<file path="config.mk">
export PLATFORM = asap7
export DESIGN_NAME = sysid_regs_v2
export DESIGN_NICKNAME = d
export VERILOG_FILES = /design/src/rtl/sysid_regs_v2.sv
export SDC_FILE = /design/constraint.sdc
export NUM_CORES = 1
export LEC_CHECK = 0
export ABC_AREA = 0
export BUFFER_PORTS_ARGS = -buffer_cell BUFx4_ASAP7_75t_R
export CORE_MARGIN = 1.2
export CORE_UTILIZATION = 25
export CORNER = TC
export CTS_CLUSTER_DIAMETER = 8
export DETAILED_ROUTE_END_ITERATION = 7
export GPL_ROUTABILITY_DRIVEN = 0
export SLEW_MARGIN = 20
export SYNTH_ARGS = -nofsm -noshare
export SYNTH_HDL_FRONTEND = slang
export SYNTH_SLANG_ARGS = --single-unit
</file>
<file path="constraint.sdc">
# times in ps, capacitances in fF
create_clock -name clock -period 570 [get_ports clock]
set_clock_uncertainty 5 [all_clocks]
set_input_delay 57 -clock clock [delete_from_list [all_inputs] [get_ports clock]]
set_output_delay 57 -clock clock [all_outputs]
set_load 1 [all_outputs]
</file>
<file path="src/rtl/sysid_regs_v2.sv">
// System-ID peripheral: Avalon-MM slave with fixed read latency 1 exposing ID, build
// timestamp, an uptime counter with atomic LO-then-HI read, control/status and scratch words.
module sysid_regs_v2 #(
  parameter logic [31:0] ID_VALUE      = 32'h0000_0000,
  parameter logic [31:0] TIMESTAMP     = 32'h0000_0000,
  parameter int          UPTIME_WIDTH  = 48,
  parameter int          NUM_SCRATCH   = 2,
  parameter int          ADDR_WIDTH    = 3,
  // Counter value loaded by reset; leave at 0 for normal use.
  parameter logic [63:0] UPTIME_PRESET = 64'd0
) (
  input  logic                  clock,
  input  logic                  reset,
  input  logic [ADDR_WIDTH-1:0] address,
  input  logic                  read,
  input  logic                  write,
  input  logic [3:0]            byteenable,
  input  logic [31:0]           writedata,
  output logic [31:0]           readdata,
  output logic                  readdatavalid,
  output logic                  irq
);

  localparam int HW  = UPTIME_WIDTH - 32;
  localparam int SIW = (NUM_SCRATCH > 1) ? $clog2(NUM_SCRATCH) : 1;
  localparam logic [UPTIME_WIDTH-1:0] CNT_INIT = UPTIME_PRESET[UPTIME_WIDTH-1:0];

  logic [UPTIME_WIDTH-1:0] cnt_q, cnt_d;
  logic [HW-1:0]           hi_q, hi_d;
  logic                    freeze_q, freeze_d;
  logic                    ie_q, ie_d;
  logic                    sts_q, sts_d;
  logic [31:0]             scratch_q [NUM_SCRATCH];
  logic [31:0]             scratch_d [NUM_SCRATCH];
  logic [31:0]             rdata_q, rdata_d;
  logic                    rvalid_q, rvalid_d;

  logic [31:0]    addr_w;
  logic           rd_acc;
  logic           wr_ctrl;
  logic           clear;
  logic           wrap;
  logic           scr_hit;
  logic [SIW-1:0] scr_idx;
  logic [31:0]    rd_mux;

  assign addr_w  = 32'(address);
  // A write in the same cycle as a read takes the bus; the read is dropped.
  assign rd_acc  = read & ~write;
  assign wr_ctrl = write & (addr_w == 32'd4);
  assign clear   = wr_ctrl & writedata[1];
  assign wrap    = ~freeze_q & ~clear & (&cnt_q);
  assign scr_hit = (addr_w >= 32'd5) && (addr_w < 32'(5 + NUM_SCRATCH));
  assign scr_idx = SIW'(addr_w - 32'd5);

  always_comb begin
    rd_mux = '0;
    case (addr_w)
      32'd0:   rd_mux = ID_VALUE;
      32'd1:   rd_mux = TIMESTAMP;
      32'd2:   rd_mux = cnt_q[31:0];
      32'd3:   rd_mux = 32'(hi_q);
      32'd4:   rd_mux = {23'd0, sts_q, 5'd0, ie_q, 1'b0, freeze_q};
      default: if (scr_hit) rd_mux = scratch_q[scr_idx];
    endcase
  end

  always_comb begin
    cnt_d     = cnt_q;
    hi_d      = hi_q;
    freeze_d  = freeze_q;
    ie_d      = ie_q;
    sts_d     = sts_q;
    scratch_d = scratch_q;
    rdata_d   = rdata_q;
    rvalid_d  = rd_acc;

    if (clear)
      cnt_d = '0;
    else if (!freeze_q)
      cnt_d = cnt_q + UPTIME_WIDTH'(1);

    if (wr_ctrl) begin
      freeze_d = writedata[0];
      ie_d     = writedata[2];
    end

    // A wrap in the same cycle as a write-1-to-clear keeps the flag set.
    if (wrap)
      sts_d = 1'b1;
    else if (wr_ctrl && writedata[8])
      sts_d = 1'b0;

    if (rd_acc) begin
      rdata_d = rd_mux;
      if (addr_w == 32'd2)
        hi_d = cnt_q[UPTIME_WIDTH-1:32];
    end

    for (int i = 0; i < NUM_SCRATCH; i++) begin
      for (int b = 0; b < 4; b++) begin
        if (write && scr_hit && (scr_idx == SIW'(i)) && byteenable[b])
          scratch_d[i][8*b +: 8] = writedata[8*b +: 8];
      end
    end
  end

  always_ff @(posedge clock) begin
    if (reset) begin
      cnt_q     <= CNT_INIT;
      hi_q      <= '0;
      freeze_q  <= 1'b0;
      ie_q      <= 1'b0;
      sts_q     <= 1'b0;
      scratch_q <= '{default: '0};
      rdata_q   <= '0;
      rvalid_q  <= 1'b0;
    end else begin
      cnt_q     <= cnt_d;
      hi_q      <= hi_d;
      freeze_q  <= freeze_d;
      ie_q      <= ie_d;
      sts_q     <= sts_d;
      scratch_q <= scratch_d;
      rdata_q   <= rdata_d;
      rvalid_q  <= rvalid_d;
    end
  end

  assign readdata      = rdata_q;
  assign readdatavalid = rvalid_q;
  assign irq           = sts_q & ie_q;

endmodule

</file>
Word-level counts from Yosys, hierarchy flattened:

Index checks and enable logic that the tools add are counted.

* add/subtract/negate cells: 2
* order comparisons: 3
* equal/unequal tests: 4
* muxes and demuxes: 7
* bitwise operators: 11
* reductions and logical operators: 19

Operator list (number)
* two-way mux 32 bit: 4
* case mux 32 bit (4 select lines): 1
* adder 48 x 1 -> 48 bit (second input constant): 1
* AND reduction 48 bit: 1
* logical NOT 32 bit: 1
* logical AND 1 bit: 13
* AND 1 bit: 6
* == test 3 x 2 -> 1 bit (second input constant): 2
* NOT 1 bit: 4
* OR reduction 2 bit: 2
* == test 3 x 1 -> 1 bit (second input constant): 1
* == test 3 bit (second input constant): 1
* greater-or-equal comparator 3 bit (second input constant): 1
* less-than comparator 3 bit (second input constant): 1
* greater-or-equal comparator 2 bit (second input constant): 1
* two-way mux 1 bit: 2
* NOT 1 -> 2 bit: 1
* AND reduction 2 bit: 1
* nonzero test 2 bit: 1
* subtractor 1 bit (second input constant): 1

* bits in registers: 164
* input port bits: 43
* output and inout port bits: 34
* word-level logic and storage cells: 61

Depth between registers and ports, before layout:

Gate-level depths: netlist of the first run.

* word-level depth: 7
* depth in mapped cells: 8
* mapped depth without buffers: 5

Least setup slack after synthesis of the first run:

Ideal clock, no wire load.

* path kind: reg-to-reg
* start: register cnt_q[3]
* end: register cnt_q[20]
* setup time: 17.2 ps
* arrival time: 307.9 ps
* data required time: 547.8 ps
* path slack: 239.9 ps
* stages on the path, launching flop included: 7
* path buffers: 1
* period minus slack after synthesis: 330.1 ps
* path through: DFFHQNx1 -> OR4x1 -> OR5x1 -> BUFx2 -> OR5x1 -> XOR2x2 -> AND2x2

* longest elaborated chain between the ends: 1

RTL lines
* from (decl): RTL line 28 `logic [UPTIME_WIDTH-1:0] cnt_q, cnt_d;`
* from (signal assigned): RTL line 119 `cnt_q <= cnt_d;`
* adder 48 x 1 -> 48 bit: RTL line 81 `cnt_d = cnt_q + UPTIME_WIDTH'(1);`

No other way between the ends.
A chain may end at the register's enable or synchronous reset.

Worst setup path after layout of the first run:

* start: register cnt_q[3]
* end: register sts_q

* longest elaborated chain between the ends: 3
* elaborated cells between the ends (all ways): 4
* classes of those cells: 1 x mux; 1 x bitwise; 2 x reduce/logical

RTL lines
* AND reduction 48 bit (*): RTL line 52 `assign wrap = ~freeze_q & ~clear & (&cnt_q);`
* AND 1 bit (*): RTL line 52
* two-way mux 1 bit or nonzero test 2 bit (tied branches)
* to (signal assigned): RTL line 123 `sts_q <= sts_d;`
* to (decl): RTL line 32 `logic sts_q, sts_d;`

Every way passes the cells marked *; elsewhere a longest branch is shown, timed or not.

==> reports/results.txt, run 1 <==
The aggregate global-route resource usage is 0.0545. Summed over all cells, the static leakage comes to 0.122 uW. The run gives 0 as the number of slew-limit violations in the final report. In the synthesized netlist, the number of instances is 839.

The ratio of cells with drive above 1 in the final layout is 0.412. The logs give 0.081 for the combinational power share and 121 um2 for the placed instance area. Detailed routing inserted a total of 7976 vias. Adding up every negative setup slack in the final design gives 0 ps. Layout filler cell count: 1979. The power per unit of standard cell area was 5850 nW/um2. VDD sags by at most 1830 uV. The endpoint required time on the critical path is 637 ps. The number of buffers inserted during clock tree synthesis was 17; the remaining antenna violation count after routing was 0. For the buffer depth of the longest clock path, the log shows 2. Clock-pin slew was measured on the worst setup and hold paths at 18 ps. The slowest stage of the critical path belongs to the cell OR5x1. The relative slew slack is 0.303, and the average cell area after synthesis is 0.135 um2. For this run, the slowest stage of the critical path takes 88 ps. The number of remaining DRC errors is 0, and the area of the die is 562 um2. The via count of the first global-routing pass is 7098.

In this run the most critical hold path is launched from write. The net switching power of the design was 177 uW. The routed design has 2.52 mm of wire. The worst hold path belongs to the class in -> reg.

Synthesis produced a netlist with a net count of 882. After floorplanning, the core was sized to cover 447 um2. The arrival time of data at the critical path endpoint is 442 ps, and the wire length of the first global-routing pass is 3.91 mm. Cell at the root of the clock tree: BUFx4.

The relative area change from synthesis to final layout was 14.8%. The critical path is of the reg -> reg type. The starting density of the core was 0.254.

The critical path launch point type is a flop. The top-level I/O count is 77, and the maximum clock rate is 2670 MHz. The nature of the critical path endpoint is a flop. The critical path starts at cnt_q[3]$_SDFFE_PP0N_. The logs give 584 uW for the cell-internal power and 0 for the final-report hold violation count. The depth of the worst register-to-register path works out to 5. Across the run, the number of max-cap violations was 0. The logs give 25 for the unique cell type count in the Yosys netlist and 0 for the post-CTS setup buffer count. The number of search-and-repair iterations in the first detailed-routing pass came out at 4. The logs give 0 for the total grt overflow and 0 for the total setup violations reported at the end of the flow. 0 antenna diodes ended up in the layout. Setup repair after global routing left no endpoint under its margin. The critical path runs through a total of 5 cells.

For the number of rows in the core area, the log shows 78. Grouping stages by cell kind, the critical path spends the most delay in simple AND/OR/NAND/NOR gates. With fillers left out, the area of the finished cells amounts to 130 um2. The startpoint identified for the worst register-to-register timing path is cnt_q[3]$_SDFFE_PP0N_. The mean routed wirelength per cell was 2.34 um; the slew at the pin closest to its max-slew limit was 223 ps. The overall power consumption was 761 uW.

The buffers plus inverters on the worst setup path is 0. The final clock period utilization by the worst path is 0.658. The switching power share of the total was 0.233. The clock power share was 0.451; the count of state elements after synthesis was 164. The number of nets at the end of the flow came out at 951. The tools report the number of violations reported at the end of detailed-routing iteration 0 as 201. The warning count from the yosys run is 1. Once the clock tree was built, the resizer swapped 0 gates to a different size. Entering global routing, the biggest net connects 98 pins. The count of buffers added on input and output ports is 76. The clock tree synthesis step divided the H-tree into 4 levels.

The portion of the post-synthesis area used by sequential elements came out at 0.422. TritonCTS built the clock tree. The critical-path maximum fanout is 13, and the mapped cell area is 113 um2.

For the part of the power in registers, the log shows 0.468. Clock latency on the worst-skew pair, taken at its later pin, is 89 ps. The hold path depth was 3. The tree built by TritonCTS fans out to 164 sinks.

Measured along the y axis, the die boundary spans 23.7 um. The run finished with clean final reports. The detail-routed via count per cell works out to 7.41. The floorplan step set the die width to 23.7 um. The clock period minus worst slack is 375 ps.

Traced cell by cell, the critical path runs through OR4x1 > OR5x1 > OR4x1 > OR5x1 > NAND2x1. The estimated wirelength of the detail-placed design was 1.81 mm.
==> power groups by stage <==
stage,registers (uW),logic (uW),clock network [uW]
after floorplan,366,42.7,0
after global placement,368,58.2,0
after detailed placement,368,58.5,0
after CTS,356,60.2,346
after global routing,356,65.2,357
final,356,61.8,344
==> per-layer routing <==
| layer | vias up | wire length [um] | global-route usage |
|---|---|---|---|
| M1 | 3117 | - | - |
| M3 | 332 | 1250 | 0.110 |
| M6 | 0 | 0 | 0 |
| M2 | 4446 | 1060 | 0.127 |
| M4 | 81 | 139 | 0.0148 |
| M5 | 0 | 69 | 0.0141 |
| M7 | - | 0 | 0 |
==> cells by family (layout without fill, tap and decap cells) <==
kind of cell,after synthesis,in the layout,synth area share
simple gates,302,302,0.243
compound gates,212,212,0.223
flops,164,164,0.422
buf+inv,129,211,0.0670
xor+xnor,32,32,0.0454
==> final timing paths <==
path                                    end  slack (ps)
hold reg to reg   readdata[17]$_SDFFE_PP0P_          61
setup reg to reg         sts_q$_SDFFE_PP0P_         195
setup / recovery         sts_q$_SDFFE_PP0P_         195
hold / removal     readdatavalid$_SDFF_PP0_           5
==> state kept, by name, indices dropped and copies added, names as in the netlist <==
| register | count |
|---|---|
| ie_q | 1 |
| readdatavalid | 1 |
| scratch_q | 64 |
| cnt_q | 48 |
| sts_q | 1 |
| freeze_q | 1 |
| hi_q | 16 |
| readdata | 32 |
==> through the flow <==
stage	std cells	hold slack, ps	utilization	setup WS (ps)
after detailed placement	1013	61.2	0.272	164
after CTS	1059	0.173	0.288	199
after floorplan	839	57.3	-	240
final	1077	5.39	0.291	195
after global routing	1077	0.452	0.291	186
after global placement	1013	61.3	0.272	167
==> final cells by class <==
type,count,area (um2),share of cell area
multi-input cells,546,58.0,0.446
inverters,68,3.00,0.0231
clock inverters,9,1.28,0.00985
repair buffers,111,10.4,0.0795
flip-flops and latches,164,47.8,0.367
clock buffers,23,5.21,0.0400
well taps,156,4.55,0.0349
==> cell usage in the layout, fill, tap and decap left out, drive strengths merged, types with 30 or more instances in the layout <==
cell type	netlist	routed
OR4	42	42
NAND2	99	99
AND2	52	52
OR3	47	47
INV	68	75
OAI22	30	30
AO21	31	31
BUF	61	134
DFFHQN	164	164
OA211	110	110
==> cells in the mapped netlist <==
library cell,number,share of area
AND2x2,52,0.040
AND3x1,16,0.012
AND3x2,2,0.0018
AND4x1,3,0.0027
AO21x1,31,0.024
AO221x1,4,0.0051
AOI21x1,5,0.0051
BUFx2,57,0.037
BUFx3,2,0.0015
BUFx6f,2,0.0026
DFFHQNx1,164,0.42
INVx1,68,0.026
NAND2x1,99,0.076
NOR2x1,1,0.00077
OA211x2,110,0.11
OA22x2,16,0.021
OAI21x1,16,0.016
OAI22x1,30,0.039
OR2x2,23,0.018
OR3x1,47,0.036
OR4x1,42,0.038
OR5x1,17,0.017
XNOR2x1,1,0.0015
XNOR2x2,9,0.013
XOR2x2,22,0.031
==> timing repair <==
action	in CTS	in global routing
hold endpoints to repair	25	36
hold buffers	14	18
endpoints found under the setup margin	0	0
==> tightest hold or removal path, stage by stage <==
cell	delay, ps
BUFx4	21
INVx1	13
AND3x1	20
Note: power is estimated with default switching activity, not from simulation.
==> run 2, diff against run 1 <==
==> constraint.sdc (replaced) <==
# times in ps, capacitances in fF
create_clock -name clock -period 390 [get_ports clock]
set_clock_uncertainty 5 [all_clocks]
set_input_delay 39 -clock clock [delete_from_list [all_inputs] [get_ports clock]]
set_output_delay 39 -clock clock [all_outputs]
set_load 1 [all_outputs]
==> run 2 against run 1 <==
Effect of this change: register-to-register slack got worse by 170 ps; setup slack got worse by 170 ps; sequential cell count did not move; non-clock buffer count is 51 higher; cell count up 4.7%; via count grew 2.8%; critical path type unchanged; critical endpoint unchanged; largest cell class unchanged.
==> reports/results.txt, run 2 (synthesis results as in run 1) <==
The flow ran to the end, and the final reports show no timing, DRC or antenna violations. The tools report the hold slack as 5.88 ps (+0.487 ps). TritonCTS built the clock tree. The area inside the core boundary is 447 um2 (unchanged). The critical path start-end classification was reg -> reg. The tools report the number of rows in the core area as 78 (unchanged). The run gives 4 (unchanged) as the number of search-and-repair iterations in the first detailed-routing pass.

The buffer depth of the longest clock path is 2 (unchanged), and the ratio of cells with drive above 1 in the final layout is 0.442 (+0.0309). The via count of the first global-routing pass was 7349 (+3.5%); the latest clock arrival within the worst-skew pair was 89 ps (about the same). Setup repair after global routing left no endpoint under its margin. The hold path depth was 3 (unchanged). Total of buffers placed on input and output ports: 76 (unchanged). The total grt overflow was 0 (unchanged); the endpoint required time on the critical path was 458 ps (-179 ps). Slew at the pin closest to its max-slew limit: 199 ps (-24.3 ps). The net switching power of the design came out at 243 uW (+37%).

The number of sinks on the clock net was 164 (unchanged); the combinational power share was 0.088 (+0.007). The number of buffers inserted during clock tree synthesis came out at 17 (unchanged). The power per unit of standard cell area was 8400 nW/um2 (+44%). The depth of the worst register-to-register path is 6 (+1).

The tools report the worst setup path startpoint as cnt_q[9]$_SDFFE_PP0N_. The run gives 77 (unchanged) as the top-level I/O count. The logs give 0.0562 (+0.00172) for the aggregate global-route resource usage and 0 (unchanged) for the number of remaining DRC errors. For the post-CTS setup buffer count, the log shows 0 (unchanged). scratch_q holds more flip-flops than any other register.

The number of slew-limit violations in the final report is 0 (unchanged), and the detail-routed via count per cell is 7.27 (-1.8%). The estimated wirelength of the detail-placed design is 1.92 mm (+6.0%), and the width of the chip is 23.7 um (unchanged). The number of violations reported at the end of detailed-routing iteration 0 is 169 (-16%), and the maximum clock rate is 2770 MHz (+4.0%). In the layout the commonest cells are DFFHQNx1, OA211x2, NAND2x1. The number of nets at the end of the flow was 1002 (+5.4%). The post-detailed-routing wire length is 2.60 mm (+3.1%), and the final clock period utilization by the worst path is 0.925 (+0.267). The via count came out at 8200 (+2.8%). Total setup violations reported at the end of the flow: 0 (unchanged). The final-report hold violation count was 0 (unchanged). The logs give 883 uW (+51%) for the cell-internal power and 1941 (-1.9%) for the layout filler cell count. For the pin count of the biggest net entering global routing, the log shows 55 (-44%). The setup slack of the worst register-to-register path came out at 29 ps (-166 ps).

The critical-path maximum fanout came out at 10 (-3). The remaining antenna violation count after routing came out at 0 (unchanged). The max-cap violation count is 0 (unchanged), and the arrival time of data at the critical path endpoint is 429 ps (-13 ps).

The startpoint identified for the worst hold timing path is writedata[21]. Leaving out fill and tap cells, the most frequent cell in the layout is DFFHQNx1. The setup TNS after final layout was 0 ps (unchanged). The number of inserted diodes was 0 (unchanged).

The height of the die is 23.7 um (unchanged), and the worst vdd rail ir drop is 3520 uV (+93%). The total number of H-tree levels came out at 4 (unchanged). The root buffer cell chosen for the clock tree is BUFx4. The number of buffers inserted for hold repair after clock tree synthesis came out at 58 (+44).

In this run the critical register-to-register path is launched from cnt_q[9]$_SDFFE_PP0N_. For the clock power share, the log shows 0.450 (about the same). The number of resized instances in the post-cts repair step came out at 0 (unchanged). The type of the tightest min-delay check is in -> reg. The run gives 0.379 (+0.0761) as the relative slew slack. The area of the die is 562 um2 (unchanged), and the clock edge transition at the registers on the reported setup and hold paths is 17 ps (-2 ps).

STA classifies the critical path endpoint as a flop. Clock period minus worst slack: 361 ps (-14.3 ps). The wire length of the first global-routing pass was 4.00 mm (+2.4%); the mean routed wirelength per cell was 2.30 um (-1.6%). The relative area change from synthesis to final layout was 18.2%. The part of the power in registers came out at 0.463 (-0.005). The switching power share of the total was 0.215 (-0.0176).

STA classifies the critical path startpoint as a flop. The starting density of the core was 0.254 (unchanged); the number of flip-flops in the largest register was 64 (unchanged). The final design utilization is 0.300 (+0.00868). For the reported leakage power, the log shows 0.128 uW (+4.9%).
-- run 2: cell types whose count changed in the layout (fill, tap and decap cells not counted), sizes merged --
cell	previous run	this run
BUF	134	192
INV	75	70
CKINVDC	2	0
-- run 2: power by group through the flow --
stage                     Sequential [uW]  Clock [uW]  Combinational, uW
after floorplan                       535           0               62.3
after global placement                537           0               88.2
after detailed placement              537           0               88.4
after CTS                             521         511               98.2
after global routing                  520         527                104
final                                 521         506               99.0
-- run 2: through the flow --
step	cell area [um2]	setup WS (ps)	std cells	total power (uW)
CTS	134	32.6	1120	1130
global route	134	23.2	1128	1150
floorplan	113	59.9	839	597
detailed placement	123	46.8	1030	626
global placement	123	49.2	1030	625
finish	134	29.3	1128	1130
-- run 2: area by class of cell --
| class | instances | area, um2 | share of cell area |
|---|---|---|---|
| Sequential cell | 164 | 47.8 | 0.357 |
| Multi-Input combinational cell | 546 | 58.0 | 0.433 |
| Inverter | 68 | 3.00 | 0.0224 |
| Clock inverter | 2 | 0.146 | 0.00109 |
| Clock buffer | 30 | 6.02 | 0.0449 |
| Tap cell | 156 | 4.55 | 0.0339 |
| Timing Repair Buffer | 162 | 14.6 | 0.108 |
-- run 2: metal layers --
layer | global-route usage | routed length [um] | vias to the layer above
M4 | 0.0152 | 162 | 77
M3 | 0.116 | 1330 | 399
M6 | 0 | 0 | 0
M7 | 0 | 0 | -
M5 | 0.0168 | 79 | 0
M2 | 0.125 | 1030 | 4505
M1 | - | - | 3219
-- run 2: worst paths after layout --
path	to
setup / recovery	sts_q$_SDFFE_PP0P_
hold / removal	scratch_q[53]$_SDFFE_PP0P_
setup reg to reg	sts_q$_SDFFE_PP0P_
hold reg to reg	readdata[28]$_SDFFE_PP0P_
-- run 2: critical path, cell delays in order (launching register included) --
cell      delay (ps)
DFFHQNx1          78
OR2x2             49
OR5x1             72
OR4x1             57
OR5x1             53
NAND2x1           13
BUFx2             18
==> run 3, diff against run 2 <==
--- a/config.mk
+++ b/config.mk
@@ -8,11 +8,12 @@
 export ABC_AREA = 0
 export BUFFER_PORTS_ARGS = -buffer_cell BUFx4_ASAP7_75t_R
 export CORE_MARGIN = 1.2
-export CORE_UTILIZATION = 25
+export CORE_UTILIZATION = 49
 export CORNER = TC
 export CTS_CLUSTER_DIAMETER = 8
 export DETAILED_ROUTE_END_ITERATION = 7
 export GPL_ROUTABILITY_DRIVEN = 0
+export PLACE_DENSITY = 0.69
 export SLEW_MARGIN = 20
 export SYNTH_ARGS = -nofsm -noshare
 export SYNTH_HDL_FRONTEND = slang
==> run 3 against run 2 <==
Effect of this change: critical path depth down 1; first-iteration DRC count up 18%; utilization up 28 points; sequential cell count unchanged; cell count down 7.1%; highest routed layer unchanged; sequential power about the same; routed wire length down 7.9%; cell area down 2.3%; combinational power down 6.9%; sequential share of layout area up 0.82 points; die area down 45%.
==> reports/results.txt, run 3 (synthesis results as in run 1) <==
Number of sinks on the clock net: 164 (unchanged). The run gives 1.19 mm (-10%) as the routed wire length on M3. The latest clock arrival within the worst-skew pair is 86 ps (-3 ps), and the M4 wire length is 190 um (+17%). The number of search-and-repair iterations in the first detailed-routing pass is 4 (unchanged), and the hold path depth is 3 (unchanged). The power per unit of standard cell area came out at 8630 nW/um2 (+2.8%). The final clock period utilization by the worst path is 0.898 (-0.0269). Leading cell type in the layout, fill and taps excluded: DFFHQNx1. Setup slack of the worst register-to-register path: 40 ps (+11 ps). The area of the die is 310 um2 (-45%). The type of the tightest min-delay check was in -> reg.

The tools report the endpoint of the most critical register-to-register path as cnt_q[47]$_SDFFE_PP0N_. The run gives 960 um (-6.8%) as the length of routed wiring on M2. The setup TNS after final layout was 0 ps (unchanged); the critical-path maximum fanout was 8 (-2). The height of the die is 17.6 um (-26%).

The number of flip-flops in the largest register was 64 (unchanged). The slew at the pin closest to its max-slew limit is 217 ps (+18.3 ps), and the worst vdd rail ir drop is 4240 uV (+20%). The run gives 8142 (-0.71%) as the via count.

The total setup violations reported at the end of the flow was 0 (unchanged); the biggest cell delay along the critical path was 76 ps (-2 ps). Setup repair after global routing left no endpoint under its margin. The overall power consumption came out at 1130 uW (+0.50%). The tools report the startpoint of the most critical register-to-register path as cnt_q[18]$_SDFFE_PP0N_. The tools report the launch point of the worst hold path as writedata[23]. The clock period minus worst slack was 350 ps (-10.5 ps); the number of inserted diodes was 0 (unchanged).

The total grt overflow was 0 (unchanged). Total number of H-tree levels: 4 (unchanged). Walking the worst path, the cells encountered are OR5x1 > OR5x1 > OR5x1 > OAI21x1 > AND3x2.

The post-detailed-routing wire length came out at 2.39 mm (-7.9%). From synthesis to final layout, the design area changed by 15.6%. The tools report the top-level I/O count as 77 (unchanged). The wire length of the first global-routing pass was 3.77 mm (-5.8%); the detail-routed via count per cell was 7.77 (+6.9%).

The tools report the max-cap violation count as 0 (unchanged). The remaining antenna violation count after routing was 0 (unchanged). STA classifies the critical path endpoint as a flop. The path with the worst hold slack has its endpoint at scratch_q[55]$_SDFFE_PP0P_. The library cells used most frequently in the layout, excluding fill and tap cells, are DFFHQNx1, OA211x2, NAND2x1. For the area inside the core boundary, the log shows 225 um2 (-50%).

Among the stages of the critical path, the cell type that occurs most often is OR5x1. The reported leakage power came out at 0.125 uW (-2.1%). The buffer depth of the longest clock path was 2 (unchanged). The tools report the endpoint required time on the critical path as 456 ps (-2 ps).

Aggregate global-route resource usage: 0.0941 (+0.0378). For the via count of the first global-routing pass, the log shows 7571 (+3.0%). The kind of cell with the highest combined delay along the critical path is simple AND/OR/NAND/NOR gates. The tools report the number of rows in the core area as 55 (-29%). The tools report the estimated wirelength of the detail-placed design as 1.72 mm (-10%). The arrival time of data at the critical path endpoint was 416 ps (-13 ps); the number of remaining DRC errors was 0 (unchanged).

The run gives 0 (unchanged) as the number of resized instances in the post-cts repair step. The run finished with clean final reports. Number of slew-limit violations in the final report: 0 (unchanged).

The clock edge transition at the registers on the reported setup and hold paths came out at 20 ps (+3 ps). Total of buffers placed on input and output ports: 76 (unchanged). The worst setup path is launched from a flop. Depth of the worst register-to-register path: 5 (-1). The final design utilization is 0.584 (+0.284). The mean routed wirelength per cell is 2.28 um (-0.90%). The number of violations reported at the end of detailed-routing iteration 0 is 199 (+18%). For the pin count of the biggest net entering global routing, the log shows 98 (+78%). The critical path start-end classification is reg -> reg. The number of buffers inserted during clock tree synthesis came out at 17 (unchanged).

The cell sitting at the root of the clock tree is a BUFx4. The buffers plus inverters on the worst setup path works out to 0 (-1). TritonCTS built the clock tree. The ratio of cells with drive above 1 in the final layout came out at 0.422 (-0.0202).

The relative slew slack came out at 0.322 (-0.0573). The maximum clock rate is 2860 MHz (+3.0%). Number of nets at the end of the flow: 969 (-3.3%).

The starting density of the core is 0.505 (+0.251). The top register by number of flip-flops is scratch_q. The final-report hold violation count is 0 (unchanged). Width of the chip: 17.6 um (-26%). The slowest stage cell on the critical path was DFFHQNx1.
run 3: cell count changes in the layout (fill, tap and decap cells not counted), moves of 2 or more:
cell          previous run  this run
BUFx6f                   4         1
BUFx4f                   5         1
INVx5                    0         2
BUFx2                   68        37
BUFx10                  19        16
CKINVDCx6p67             0         2
run 3: worst max-delay path by stage:
stage,start,endpoint,cells after the start
floorplan,cnt_q[3]$_SDFFE_PP0N_,cnt_q[20]$_SDFFE_PP0N_,6
global placement,cnt_q[18]$_SDFFE_PP0N_,cnt_q[47]$_SDFFE_PP0N_,5
detailed placement,cnt_q[18]$_SDFFE_PP0N_,cnt_q[47]$_SDFFE_PP0N_,5
CTS,cnt_q[18]$_SDFFE_PP0N_,cnt_q[47]$_SDFFE_PP0N_,5
global route,cnt_q[18]$_SDFFE_PP0N_,cnt_q[47]$_SDFFE_PP0N_,5
finish,cnt_q[18]$_SDFFE_PP0N_,cnt_q[47]$_SDFFE_PP0N_,5
run 3: area by class of cell:
cell class	instances	area (um2)
Sequential cell	164	47.8
Multi-Input combinational cell	546	58.0
Inverter	68	3.00
Clock buffer	22	5.23
Clock inverter	9	1.88
Timing Repair Buffer	129	11.9
Tap cell	110	3.21
Fill cell	1125	93.4
run 3: where the power goes:
part | internal, uW | leakage [uW] | switching [uW] | total (uW)
Combinational | 47.7 | 0.0797 | 44.5 | 92.2
Clock | 303 | 0.00943 | 217 | 520
Sequential | 512 | 0.0361 | 7.56 | 519
run 3: what timing repair did:
action                                 CTS  global route
hold buffers                            36             1
setup buffers                            0             0
endpoints found under the hold margin   84             1
run 3: through the flow:
stage	hold WS (ps)	cell area (um2)	std cells	setup WS, ps
after floorplan	39.3	113	839	59.9
after global routing	0.196	131	1048	31.9
after CTS	2.78	131	1047	42.6
after global placement	61.3	121	980	45.2
after detailed placement	61.7	121	980	40.7
final	2.88	131	1048	39.8
run 3: tightest hold or removal path, stage by stage:
cell and delay, ps:
BUFx2 15, BUFx4 24, OA211x2 30
run 3: metal layers:
metal | GRT usage | share of wire | vias to the layer above
M7 | 0 | 0 | -
M6 | 0 | 0 | 0
M5 | 0.0186 | 0.023 | 0
M4 | 0.0265 | 0.079 | 74
M3 | 0.189 | 0.50 | 458
M2 | 0.224 | 0.40 | 4457
M1 | - | - | 3153
